===== src/rtl/mips_ctrl_pkg.sv =====
// Shared encodings for the multicycle MIPS control unit: FSM states, opcodes, functs,
// ALU control codes and datapath mux selects.
package mips_ctrl_pkg;

   typedef logic [3:0] state_t;

   localparam state_t FETCH   = 4'd0;
   localparam state_t DECODE  = 4'd1;
   localparam state_t MEMADR  = 4'd2;
   localparam state_t MEMRD   = 4'd3;
   localparam state_t MEMWB   = 4'd4;
   localparam state_t MEMWR   = 4'd5;
   localparam state_t RTYPEEX = 4'd6;
   localparam state_t RTYPEWB = 4'd7;
   localparam state_t BEQEX   = 4'd8;
   localparam state_t ADDIEX  = 4'd9;
   localparam state_t ADDIWB  = 4'd10;
   localparam state_t JEX     = 4'd11;
   localparam state_t ORIEX   = 4'd12;
   localparam state_t ORIWB   = 4'd13;

   localparam logic [5:0] OP_RTYPE = 6'b000000;
   localparam logic [5:0] OP_LW    = 6'b100011;
   localparam logic [5:0] OP_SW    = 6'b101011;
   localparam logic [5:0] OP_BEQ   = 6'b000100;
   localparam logic [5:0] OP_ADDI  = 6'b001000;
   localparam logic [5:0] OP_J     = 6'b000010;
   localparam logic [5:0] OP_ORI   = 6'b001101;

   localparam logic [5:0] FN_ADD = 6'b100000;
   localparam logic [5:0] FN_SUB = 6'b100010;
   localparam logic [5:0] FN_AND = 6'b100100;
   localparam logic [5:0] FN_OR  = 6'b100101;
   localparam logic [5:0] FN_SLT = 6'b101010;

   localparam logic [2:0] ALU_ADD = 3'b000;
   localparam logic [2:0] ALU_SUB = 3'b001;
   localparam logic [2:0] ALU_AND = 3'b010;
   localparam logic [2:0] ALU_OR  = 3'b011;
   localparam logic [2:0] ALU_SLT = 3'b100;

   // aluop tells the decoder whether to force an operation or look at funct
   localparam logic [1:0] ALUOP_ADD   = 2'b00;
   localparam logic [1:0] ALUOP_SUB   = 2'b01;
   localparam logic [1:0] ALUOP_FUNCT = 2'b10;
   localparam logic [1:0] ALUOP_OR    = 2'b11;

   localparam logic [1:0] SRCB_B     = 2'b00;
   localparam logic [1:0] SRCB_FOUR  = 2'b01;
   localparam logic [1:0] SRCB_IMM   = 2'b10;
   localparam logic [1:0] SRCB_IMMSH = 2'b11;

   localparam logic [1:0] PC_ALU    = 2'b00;
   localparam logic [1:0] PC_ALUOUT = 2'b01;
   localparam logic [1:0] PC_JUMP   = 2'b10;

endpackage


===== src/rtl/mips_alu_decoder.sv =====
// Maps (aluop, funct) to the 3-bit ALU control code; funct_valid_o drops for
// R-type functs the ALU does not implement.
module mips_alu_decoder
   import mips_ctrl_pkg::*;
(
   input  logic [1:0] aluop_i,
   input  logic [5:0] funct_i,
   output logic [2:0] alucontrol_o,
   output logic       funct_valid_o
);

   always_comb begin
      alucontrol_o  = ALU_ADD;
      funct_valid_o = 1'b1;
      unique case (aluop_i)
         ALUOP_ADD: alucontrol_o = ALU_ADD;
         ALUOP_SUB: alucontrol_o = ALU_SUB;
         ALUOP_OR:  alucontrol_o = ALU_OR;
         ALUOP_FUNCT: begin
            case (funct_i)
               FN_ADD:  alucontrol_o = ALU_ADD;
               FN_SUB:  alucontrol_o = ALU_SUB;
               FN_AND:  alucontrol_o = ALU_AND;
               FN_OR:   alucontrol_o = ALU_OR;
               FN_SLT:  alucontrol_o = ALU_SLT;
               default: funct_valid_o = 1'b0;
            endcase
         end
      endcase
   end

endmodule


===== src/rtl/mips_multicycle_ctrl.sv =====
// Moore control FSM for the multicycle MIPS datapath, with embedded ALU decoder.
// Define MIPS_CTRL_ORI_EN to add ori support and the zeroext output.
module mips_multicycle_ctrl
   import mips_ctrl_pkg::*;
#(
   parameter logic [3:0] RESET_STATE = 4'd0
) (
   input  logic       clk,
   input  logic       reset_n,
   input  logic [5:0] op,
   input  logic [5:0] funct,
   input  logic       zero,
   output logic       pcen,
   output logic       memwrite,
   output logic       irwrite,
   output logic       regwrite,
   output logic       alusrca,
   output logic [1:0] alusrcb,
   output logic       iord,
   output logic       memtoreg,
   output logic       regdst,
   output logic [1:0] pcsrc,
   output logic [2:0] alucontrol
`ifdef MIPS_CTRL_ORI_EN
   ,
   output logic       zeroext
`endif
);

   state_t     state_q, state_d;
   logic       funct_ok_q, funct_ok_d;
   logic       pcwrite_c, branch_c, memwrite_c, irwrite_c, regwrite_c;
   logic       alusrca_c, iord_c, memtoreg_c, regdst_c, zeroext_c;
   logic [1:0] alusrcb_c, pcsrc_c, aluop_c;
   logic [2:0] alucontrol_c;
   logic       funct_valid;

   mips_alu_decoder u_alu_decoder (
      .aluop_i       (aluop_c),
      .funct_i       (funct),
      .alucontrol_o  (alucontrol_c),
      .funct_valid_o (funct_valid)
   );

   always_comb begin
      state_d    = FETCH;
      funct_ok_d = funct_ok_q;
      pcwrite_c  = 1'b0;
      branch_c   = 1'b0;
      memwrite_c = 1'b0;
      irwrite_c  = 1'b0;
      regwrite_c = 1'b0;
      alusrca_c  = 1'b0;
      iord_c     = 1'b0;
      memtoreg_c = 1'b0;
      regdst_c   = 1'b0;
      zeroext_c  = 1'b0;
      alusrcb_c  = SRCB_B;
      pcsrc_c    = PC_ALU;
      aluop_c    = ALUOP_ADD;
      case (state_q)
         FETCH: begin
            irwrite_c = 1'b1;
            pcwrite_c = 1'b1;
            alusrcb_c = SRCB_FOUR;
            state_d   = DECODE;
         end
         DECODE: begin
            alusrcb_c = SRCB_IMMSH;
            case (op)
               OP_LW, OP_SW: state_d = MEMADR;
               OP_RTYPE:     state_d = RTYPEEX;
               OP_BEQ:       state_d = BEQEX;
               OP_ADDI:      state_d = ADDIEX;
               OP_J:         state_d = JEX;
`ifdef MIPS_CTRL_ORI_EN
               OP_ORI:       state_d = ORIEX;
`endif
               default:      state_d = FETCH;
            endcase
         end
         MEMADR: begin
            alusrca_c = 1'b1;
            alusrcb_c = SRCB_IMM;
            state_d   = (op == OP_SW) ? MEMWR : MEMRD;
         end
         MEMRD: begin
            iord_c  = 1'b1;
            state_d = MEMWB;
         end
         MEMWB: begin
            memtoreg_c = 1'b1;
            regwrite_c = 1'b1;
         end
         MEMWR: begin
            iord_c     = 1'b1;
            memwrite_c = 1'b1;
         end
         RTYPEEX: begin
            alusrca_c  = 1'b1;
            aluop_c    = ALUOP_FUNCT;
            funct_ok_d = funct_valid;
            state_d    = RTYPEWB;
         end
         RTYPEWB: begin
            // An unimplemented funct must not corrupt the register file
            regdst_c   = 1'b1;
            regwrite_c = funct_ok_q;
         end
         BEQEX: begin
            alusrca_c = 1'b1;
            aluop_c   = ALUOP_SUB;
            pcsrc_c   = PC_ALUOUT;
            branch_c  = 1'b1;
         end
         ADDIEX: begin
            alusrca_c = 1'b1;
            alusrcb_c = SRCB_IMM;
            state_d   = ADDIWB;
         end
         ADDIWB: regwrite_c = 1'b1;
         JEX: begin
            pcsrc_c   = PC_JUMP;
            pcwrite_c = 1'b1;
         end
`ifdef MIPS_CTRL_ORI_EN
         ORIEX: begin
            alusrca_c = 1'b1;
            alusrcb_c = SRCB_IMM;
            zeroext_c = 1'b1;
            aluop_c   = ALUOP_OR;
            state_d   = ORIWB;
         end
         ORIWB: regwrite_c = 1'b1;
`endif
         default: state_d = FETCH;
      endcase
   end

   always_ff @(posedge clk or negedge reset_n) begin
      if (!reset_n) begin
         state_q    <= RESET_STATE;
         funct_ok_q <= 1'b0;
      end else begin
         state_q    <= state_d;
         funct_ok_q <= funct_ok_d;
      end
   end

   // Outputs are gated so the datapath sees no strobes while reset is held
   always_comb begin
      pcen       = reset_n & (pcwrite_c | (branch_c & zero));
      memwrite   = reset_n & memwrite_c;
      irwrite    = reset_n & irwrite_c;
      regwrite   = reset_n & regwrite_c;
      alusrca    = reset_n & alusrca_c;
      alusrcb    = reset_n ? alusrcb_c : 2'b00;
      iord       = reset_n & iord_c;
      memtoreg   = reset_n & memtoreg_c;
      regdst     = reset_n & regdst_c;
      pcsrc      = reset_n ? pcsrc_c : 2'b00;
      alucontrol = reset_n ? alucontrol_c : 3'b000;
   end

`ifdef MIPS_CTRL_ORI_EN
   assign zeroext = reset_n & zeroext_c;
`else
   logic unused_zeroext;
   assign unused_zeroext = zeroext_c;
`endif

endmodule


===== config.mk =====
export PLATFORM = asap7
export DESIGN_NAME = mips_multicycle_ctrl
export DESIGN_NICKNAME = d
export VERILOG_FILES = /design/src/rtl/mips_ctrl_pkg.sv /design/src/rtl/mips_alu_decoder.sv /design/src/rtl/mips_multicycle_ctrl.sv
export SDC_FILE = /design/constraint.sdc
export NUM_CORES = 1
export LEC_CHECK = 0
export ABC_AREA = 1
export CORE_MARGIN = 2
export CORE_UTILIZATION = 45
export CORNER = WC
export DETAILED_ROUTE_END_ITERATION = 7
export DONT_BUFFER_PORTS = 1
export GPL_TIMING_DRIVEN = 0
export PLACE_DENSITY = 0.59
export SLEW_MARGIN = 30
export SYNTH_ARGS = -nofsm -noshare
export SYNTH_HDL_FRONTEND = slang
export SYNTH_SLANG_ARGS = --single-unit

===== constraint.sdc =====
# times in ps, capacitances in fF
create_clock -name clk -period 520 [get_ports clk]
set_clock_uncertainty 20 [all_clocks]
set_input_delay 104 -clock clk [delete_from_list [all_inputs] [get_ports clk]]
set_output_delay 104 -clock clk [all_outputs]
set_load 2 [all_outputs]

==> results of run 1 <==
==> stage by stage <==
| step | area (um2) | setup slack [ps] |
|---|---|---|
| 3_3_place_gp | 13.24 | 76.77 |
| 6_report | 13.60 | 22.75 |
| 2_1_floorplan | 12.19 | 96.09 |
| 5_1_grt | 13.60 | 4.871 |
| 3_5_place_dp | 13.24 | 76.62 |
| 4_1_cts | 13.60 | 18.17 |
==> registers in the layout, indices dropped and copies added (netlist names) <==
signal and flops:
state_q 4, funct_ok_q 1
==> cells in the mapped netlist, drive strengths merged <==
master / number / area, um2
NAND3: 1 / 0.1604
AO21: 2 / 0.1750
TIEHI: 1 / 0.04374
DFFASRHQN: 5 / 1.895
INV: 20 / 0.9914
AOI21: 10 / 1.166
OAI21: 4 / 0.4666
BUF: 2 / 0.1750
NOR2: 20 / 1.983
OR2: 1 / 0.08748
NOR3: 4 / 0.6415
NAND2: 28 / 2.566
AND2: 7 / 0.8456
AND3: 8 / 0.8165
==> cells by family after synthesis <==
logic type,synth area share (%)
DFF,15.78
other,0.3641
AOI/OAI and AO/OA,15.05
and+or+nand+nor,59.10
buffers and inverters,9.709
==> worst max-delay path by stage <==
stage               endpoint  cells after the start
4_1_cts        alucontrol[0]                      6
5_1_grt        alucontrol[0]                      6
3_3_place_gp   alucontrol[0]                      6
3_5_place_dp   alucontrol[0]                      6
6_report       alucontrol[0]                      6
2_1_floorplan  alucontrol[0]                      6
==> repair_timing <==
| item | in CTS | in global routing |
|---|---|---|
| endpoints found under the hold margin | 5 | 0 |
| hold buffers | 1 | 0 |
| resized for setup | 0 | 0 |
==> worst max-delay path, stage by stage, from the launching register on <==
cell and delay [ps]:
DFFASRHQNx1 131, INVx4 34, NOR2x2 32, NAND2x2 44
INVx2 23, OAI21x1 29, AOI21x1 28
==> layer usage <==
layer	share of wire (%)	vias to the layer above
M6	0	0
M2	36	401
M7	0	-
M5	8.6	0
M4	11	16
M1	-	357
M3	44	46
==> cell type report <==
class,instances,share of cell area (%)
buffer,2,1.286
multi-input combinational,85,65.49
tap,36,7.717
sequential,5,13.93
inverter,20,7.288
tie,5,1.608
clock buffer,4,2.144
timing repair buffer,1,0.5359
==> power breakdown <==
group	switching [mW]	total, mW	internal, mW
Clock	0.00339	0.00938	0.00598
Combinational	0.0281	0.0441	0.0159
Sequential	0.00550	0.0171	0.0116
Total	0.0370	0.0706	0.0334
==> impl_metrics.tcl, run 1 <==
set metrics [dict create \
    grtUsagem3_pct 6.752 \
    detailedRoute.firstPassIterationCount 3 \
    area_growth_syn_to_layout_pct 13.23 \
    vias_per_cell 5.190 \
    startpoint "state_q[0]" \
    cp_data_required_time_ps 396 \
    hold_path_class "in2async" \
    synth_area_um2 12.01 \
    route.final.wire_length_um 233 \
    drive_gt1_share_pct 22.13 \
    worstReg2RegEnd "state_q[1]" \
    grt_pass1_vias 881 \
    gpl.final_weighted_congestion 0.5096 \
    ios 30 \
    final_cell_mix "NAND2x1, NOR2x1, INVx1" \
    die_width_um 9.166 \
    power.ir.vdd_worst_mv 2.107 \
    fillerInstances 163 \
    synth_seq_area_share_pct 15.78 \
    hold-worst-slack_ps 25.48 \
    timing.slew.headroom_pct 66.70 \
    most_common_cell_after_layout_fill_and_taps_aside "NAND2x1" \
    m2_length_um 83 \
    grt_start_max_net_pins 10 \
    cts_tree "built" \
    power.density_nw_per_um2 5189 \
    clkSlewWorstSetupHoldPaths_ps 17 \
    clkSinkCount 5 \
    cp-end-kind "output pin" \
    nets 138 \
    chipHeight_um 9.166 \
    multiInputGateArea_um2 8.908 \
    synthesis.yosys.warnings 1 \
    p_total_mw 0.07059 \
    num_vias 820 \
    synthesized_area_per_cell_um2 0.1063 \
    worst-endpoint-arrival_ps 373 \
    cts-buffers-inserted 3 \
    track_usage_pct 3.638 \
    num_antenna_cells 0 \
    fin_tns_setup_ps 0 \
    finish.cell_count_without_fillers 158 \
    floorplan.initialDensity_pct 48.70 \
    timing.reg2reg.worst_path_depth 6 \
    crit-reg2reg-launch "state_q[0]" \
    antenna_violating_nets_left 0 \
    number_of_violations_reported_at_the_end_of_detailed_routing_iteration_0 10 \
    fin_util_pct 55.14 \
    report.final.slew_viol_count 0 \
    dieArea_um2 84.02 \
    clock.fmax_ghz 2.011 \
    unrepaired_setup_endpoints_after_global_routing "false" \
    synth.distinct_cells 21 \
    p_leak_nw 145.3 \
    worst_skew_pair.late_latency_ps 51 \
    detailroute.wirelength.m3_um 102 \
    grt_pass1_wl_um 402 \
    setup_viol 0 \
    cts.repair_timing.setup_buffer_count 0 \
    ys_seq_elements 5 \
    cts-root-to-sink-buffers 2 \
    m4_wirelength_um 26 \
    grt_overflow 0 \
    finalHoldViolations 0 \
    placed_cells 153 \
    tightestPinTransition_ps 106.6 \
    htree_num_levels 1 \
    busiest_layer "M2" \
    startpoint_type "flip-flop" \
    drt_drc_violations_left 0 \
    reg2reg_slack_ps 179 \
    hpwlAfterDp_um 216.3 \
    globalRoutem4Util_pct 1.794 \
    regArea_um2 1.895 \
    period_share_pct 95.62 \
    synthCells 113 \
    m2_use_gr_pct 6.773 \
    wl_per_cell_um 1.475 \
    root_buffer "BUFx2" \
    critical_path.max_fanout 5 \
    outcome "finished clean" \
    maxCapViolations 0 \
    place.port_buffers 0 \
    core.rowCount 18 \
    critPathKind "reg2out" \
    core-area_um2 24.67 \
    final.min_clock_period_ps 497.2 \
]
No activity file was read; power rests on OpenSTA's default activity.
==> run 2: changes to the inputs <==
==> constraint.sdc (replaced) <==
# times in ps, capacitances in fF
create_clock -name clk -period 520 [get_ports clk]
set_clock_uncertainty 20 [all_clocks]
set_input_delay 26 -clock clk [delete_from_list [all_inputs] [get_ports clk]]
set_output_delay 26 -clock clk [all_outputs]
set_load 2 [all_outputs]
==> run 2 against run 1 <==
  * Critical path type unchanged
  * Highest routed layer unchanged
  * Final area is 7.0% higher
  * Core utilization grew 3.8 points
  * Routed wire length grew 6.9%
==> impl_metrics.tcl, run 2 (synthesized netlist as in run 1, its figures left out) <==
set metrics [dict create \
    clkSinkCount 5 \
    m4_wirelength_um 27 \
    top_register "state_q" \
    tightestPinTransition_ps 106.6 \
    ctsResizeCount 0 \
    grt_pass1_vias 964 \
    hold_path_startpoint "funct[3]" \
    layout_setup_ws_ps 99.77 \
    p_leak_nw 161.7 \
    power.switching_mw 0.03765 \
    crit-reg2reg-launch "state_q[1]" \
    cts-buffers-inserted 3 \
    hold_path_class "in2reg" \
    htree_num_levels 1 \
    largest_register_ffs 4 \
    setup_viol 0 \
    fin_tns_setup_ps 0 \
    fillerInstances 155 \
    core.rowCount 18 \
    flop_pwr_share_pct 23.5 \
    cts_tree "built" \
    hpwlAfterDp_um 216.3 \
    grt_overflow 0 \
    antenna_violating_nets_left 0 \
    period_share_pct 80.81 \
    cts-root-to-sink-buffers 2 \
    power.ir.vdd_worst_mv 1.954 \
    vias_per_cell 5.292 \
    cp_data_required_time_ps 474 \
    power_frac_clock_pct 13.0 \
    p_comb_share_pct 63.5 \
    p_sw_share_pct 51.82 \
    hold-worst-slack_ps 0.4022 \
    gpl.final_weighted_congestion 0.5096 \
    startpoint_type "flip-flop" \
    die_width_um 9.166 \
    clkSlewWorstSetupHoldPaths_ps 18 \
    reg.largest.list "state_q x4, funct_ok_q x1" \
    num_vias 905 \
    power.density_nw_per_um2 4994 \
    cp-end-kind "output pin" \
    most_common_cell_after_layout_fill_and_taps_aside "NAND2x1" \
    drt_drc_violations_left 0 \
    unrepaired_setup_endpoints_after_global_routing "false" \
    reg2reg_slack_ps 138 \
    finalHoldViolations 0 \
    m2_length_um 85 \
    place.port_buffers 0 \
    track_usage_pct 3.874 \
    drive_gt1_share_pct 29.63 \
    maxCapViolations 0 \
    wl_per_cell_um 1.456 \
    place_worst_setup_slack_ps 154.6 \
    grt_start_max_net_pins 10 \
    area_growth_syn_to_layout_pct 21.12 \
    report.final.slew_viol_count 0 \
    worst_skew_pair.late_latency_ps 52 \
    setup.worst_path.end "alucontrol[0]" \
    final.min_clock_period_ps 420.2 \
    worstReg2RegEnd "state_q[1]" \
    dieArea_um2 84.02 \
    internal_power_mw 0.03485 \
    floorplan.initialDensity_pct 48.70 \
    core-area_um2 24.67 \
    critical_path.max_fanout 5 \
    outcome "finished clean" \
    fin_util_pct 58.98 \
    clock.fmax_ghz 2.380 \
    final_cell_mix "NAND2x1, BUFx2, NOR2x1" \
    num_antenna_cells 0 \
    chipHeight_um 9.166 \
    startpoint "state_q[0]" \
    critPathKind "reg2out" \
    detailroute.wirelength.m3_um 112 \
    nets 151 \
    root_buffer "BUFx2" \
    route.final.wire_length_um 249 \
    detailedRoute.firstPassIterationCount 2 \
    timing.slew.headroom_pct 66.70 \
    ios 30 \
    timing.reg2reg.worst_path_depth 8 \
    number_of_violations_reported_at_the_end_of_detailed_routing_iteration_0 10 \
    worst-endpoint-arrival_ps 374 \
    grt_pass1_wl_um 430 \
]
[run 2: power groups by stage]
| stage | Clock (mW) | Sequential, mW | Combinational [mW] |
|---|---|---|---|
| floorplan | 0 | 0.0168 | 0.0408 |
| global placement | 0 | 0.0172 | 0.0446 |
| detailed placement | 0 | 0.0173 | 0.0446 |
| CTS | 0.00949 | 0.0171 | 0.0471 |
| global route | 0.0101 | 0.0173 | 0.0494 |
| finish | 0.00943 | 0.0171 | 0.0462 |
[run 2: critical path, cell delays in order (launching register included)]
cell	delay (ps)
DFFASRHQNx1	131
INVx4	34
NOR2x2	32
NAND2x2	44
INVx2	23
OAI21x1	29
AOI21x1	28
[run 2: metal layers]
metal	vias up	track usage, %	share of wire (%)
M6	0	0	0
M5	0	2.916	9.6
M4	17	1.700	11
M3	50	7.427	45
M7	-	0	0
M1	383	-	-
M2	455	6.979	34
[run 2: metrics by stage]
stage               cells  area, um2  total power [mW]
detailed placement    153      13.24           0.06187
global route          171      14.55           0.07685
global placement      153      13.24           0.06180
finish                171      14.55           0.07266
CTS                   171      14.55           0.07367
floorplan             117      12.19           0.05763
[run 2: worst min path at each step]
stage            endpoint  slack [ps]  cells past startpoint
4_1_cts        funct_ok_q        0.05                      4
2_1_floorplan  funct_ok_q         -22                      0
3_5_place_dp   state_q[3]         -22                      0
5_1_grt        funct_ok_q         0.4                      4
6_report       funct_ok_q         0.4                      4
3_3_place_gp   state_q[0]         -22                      0
[run 2: area by class of cell]
type / count / area [um2] / area share (%)
multi-input combinational: 85 / 8.908 / 61.22
sequential: 5 / 1.895 / 13.03
tap: 36 / 1.050 / 7.214
timing repair buffer: 14 / 1.021 / 7.014
inverter: 20 / 0.9914 / 6.814
clock buffer: 4 / 0.2916 / 2.004
tie: 5 / 0.2187 / 1.503
buffer: 2 / 0.1750 / 1.202
[run 2: timing repair]
action	4_1_cts	5_1_grt
hold buffers	14	0
setup buffers	0	0
endpoints found under the hold margin	10	0
==> run 3: changes to the inputs <==
--- a/config.mk
+++ b/config.mk
@@ -5,7 +5,7 @@
 export SDC_FILE = /design/constraint.sdc
 export NUM_CORES = 1
 export LEC_CHECK = 0
-export ABC_AREA = 1
+export ABC_AREA = 0
 export CORE_MARGIN = 2
 export CORE_UTILIZATION = 45
 export CORNER = WC
==> constraint.sdc (replaced) <==
# times in ps, capacitances in fF
create_clock -name clk -period 401 [get_ports clk]
set_clock_uncertainty 20 [all_clocks]
set_input_delay 20.05 -clock clk [delete_from_list [all_inputs] [get_ports clk]]
set_output_delay 20.05 -clock clk [all_outputs]
set_load 2 [all_outputs]
==> run 3 against run 2 <==
  * Worst setup slack got worse by 88 ps
  * Final cell count is 23% lower
  * Routed wire length decreased by 3.2%
  * Sequential power fell by 5%
  * Final area shrank 22%
  * Flip-flop and latch count did not move
  * Via count down 11%
  * Largest cell class unchanged
==> impl_metrics.tcl, run 3 <==
set metrics [dict create \
    clkSinkCount 5 \
    num_antenna_cells 0 \
    clock.fmax_ghz 2.572 \
    fin_tns_setup_ps 0 \
    flop_pwr_share_pct 18.9 \
    nets 116 \
    drive_gt1_share_pct 43.00 \
    finalHoldViolations 0 \
    synthesis.yosys.warnings 1 \
    synthDominantAreaCellType "DFFASRHQNx1" \
    clkSlewWorstSetupHoldPaths_ps 18 \
    hold_path_class "in2async" \
    period_share_pct 96.95 \
    synthCells 85 \
    m2_length_um 95 \
    fillerInstances 125 \
    dieArea_um2 73.39 \
    synthesized_area_per_cell_um2 0.1105 \
    power.switching_mw 0.03442 \
    startpoint_type "flip-flop" \
    cts-root-to-sink-buffers 2 \
    timing.slew.headroom_pct 70.62 \
    dpl-instance-area_um2 10.50 \
    number_of_violations_reported_at_the_end_of_detailed_routing_iteration_0 13 \
    detailedRoute.firstPassIterationCount 4 \
    hold-worst-slack_ps 9.219 \
    synth.distinct_cells 27 \
    setup_viol 0 \
    asyncSetResetFlopFracSynth_pct 100.0 \
    htree_num_levels 1 \
    vias_per_cell 6.106 \
    grt_pass1_vias 761 \
    grt_pass1_wl_um 376 \
    outcome "finished clean" \
    core.rowCount 16 \
    power_frac_clock_pct 14.6 \
    top_register "state_q" \
    final_cell_mix "BUFx2, AND3x1, INVx1" \
    floorplan.initialDensity_pct 48.50 \
    antenna_violating_nets_left 0 \
    cts_tree "built" \
    power.ir.vdd_worst_mv 3.393 \
    grt_start_max_net_pins 11 \
    reg.largest.list "state_q x4, funct_ok_q x1" \
    track_usage_pct 3.909 \
    grt_overflow 0 \
    worst-endpoint-arrival_ps 349 \
    ys.flop_type "DFFASRHQNx1" \
    cp_data_required_time_ps 361 \
    detailroute.wirelength.m3_um 98 \
    wl_per_cell_um 1.826 \
    area_growth_syn_to_layout_pct 20.65 \
    ios 30 \
    largest_register_ffs 4 \
    gpl.final_weighted_congestion 0.5254 \
    synth_area_um2 9.390 \
    most_common_cell_after_layout_fill_and_taps_aside "BUFx2" \
    ys_seq_elements 5 \
    tightestPinTransition_ps 94.02 \
    root_buffer "BUFx2" \
    ys_top_cells_by_area "DFFASRHQNx1, AND3x1, AND4x1" \
    m4_wirelength_um 35 \
    post-synth-top-count-cell "AND3x1" \
    p_comb_share_pct 66.5 \
    regArea_um2 1.895 \
    route.final.wire_length_um 241 \
    maxCapViolations 0 \
    critPathKind "reg2out" \
    p_sw_share_pct 40.30 \
    cts-buffers-inserted 3 \
    die_width_um 8.567 \
    cp-end-kind "output pin" \
    p_leak_nw 133.6 \
    critical_path.max_fanout 6 \
    worst_skew_pair.late_latency_ps 52 \
    chipHeight_um 8.567 \
    yosys-top-cells-count "AND3x1, INVx1, AND4x1, AND2x2" \
    synth_seq_area_share_pct 20.19 \
    num_vias 806 \
    power.density_nw_per_um2 7539 \
    internal_power_mw 0.05085 \
    post-synth-top-area-fraction_pct 20.19 \
    place.port_buffers 0 \
    multiInputGateArea_um2 6.065 \
    report.final.slew_viol_count 0 \
    core-area_um2 19.36 \
    final.min_clock_period_ps 388.8 \
    drt_drc_violations_left 0 \
    fin_area_um2 11.33 \
    hpwlAfterDp_um 196 \
    unrepaired_setup_endpoints_after_global_routing "false" \
]
==> run 3: layout make-up <==
class | count | share of cell area (%)
Clock buffer | 4 | 2.574
Sequential cell | 5 | 16.73
Inverter | 11 | 5.019
Timing Repair Buffer | 7 | 4.504
Buffer | 8 | 7.465
Tie cell | 5 | 1.930
Multi-Input combinational cell | 60 | 53.54
Tap cell | 32 | 8.237
==> run 3: power groups by stage <==
stage	combinational, mW	clock, mW	sequential (mW)
global route	0.0594	0.0134	0.0165
global placement	0.0558	0	0.0161
CTS	0.0573	0.0126	0.0161
finish	0.0568	0.0125	0.0162
detailed placement	0.0559	0	0.0161
floorplan	0.0507	0	0.0159
==> run 3: worst max-delay path, stage by stage, from the launching register on <==
cell and delay, ps:
DFFASRHQNx1 105, INVx2 34, AND2x2 40, AND4x1 56, AND4x1 62
==> run 3: logic make-up after synthesis <==
| group | after synthesis | synth area share (%) |
|---|---|---|
| AOI/OAI and AO/OA | 14 | 15.99 |
| xor gates and xnor gates | 3 | 5.124 |
| buffers and inverters | 19 | 14.75 |
| DFF | 5 | 20.19 |
| other | 1 | 0.4658 |
| and+or+nand+nor | 43 | 43.48 |
==> run 3: per-layer routing <==
| layer | part of all wire [%] | track usage, % |
|---|---|---|
| M2 | 39 | 8.111 |
| M4 | 15 | 3.296 |
| M5 | 5.0 | 1.422 |
| M6 | 0 | 0 |
| M3 | 41 | 6.504 |
| M7 | 0 | 0 |
==> run 3: final timing paths <==
kind | startpoint | endpoint | slack (ps) | cells after the start
worst max-delay path | state_q[1] | alucontrol[2] | 12 | 4
worst min-delay path | reset_n | state_q[3] | 9 | 4
worst max register to register | state_q[1] | funct_ok_q | 68 | 4
worst min register to register | funct_ok_q | funct_ok_q | 82 | 2
max in group asynchronous | reset_n | state_q[2] | 335 | 4
min in group clk | funct[5] | funct_ok_q | 13 | 3
==> run 3: stage by stage <==
step,worst slack (ps),power (mW),instances,utilization (%)
2_1_floorplan,76.51,0.06658,89,-
3_3_place_gp,57.99,0.07186,121,54.22
3_5_place_dp,57.29,0.07203,121,54.22
4_1_cts,10.19,0.08596,132,58.43
5_1_grt,0.7604,0.08932,132,58.51
6_report,12.23,0.08541,132,58.51
==> run 3: timing repair <==
item,CTS,global route
setup endpoints to repair,1,1
pin swaps,0,0
setup buffers,0,0
resized for setup,1,1
gates cloned,0,0
hold buffers,7,0
hold endpoints to repair,7,0
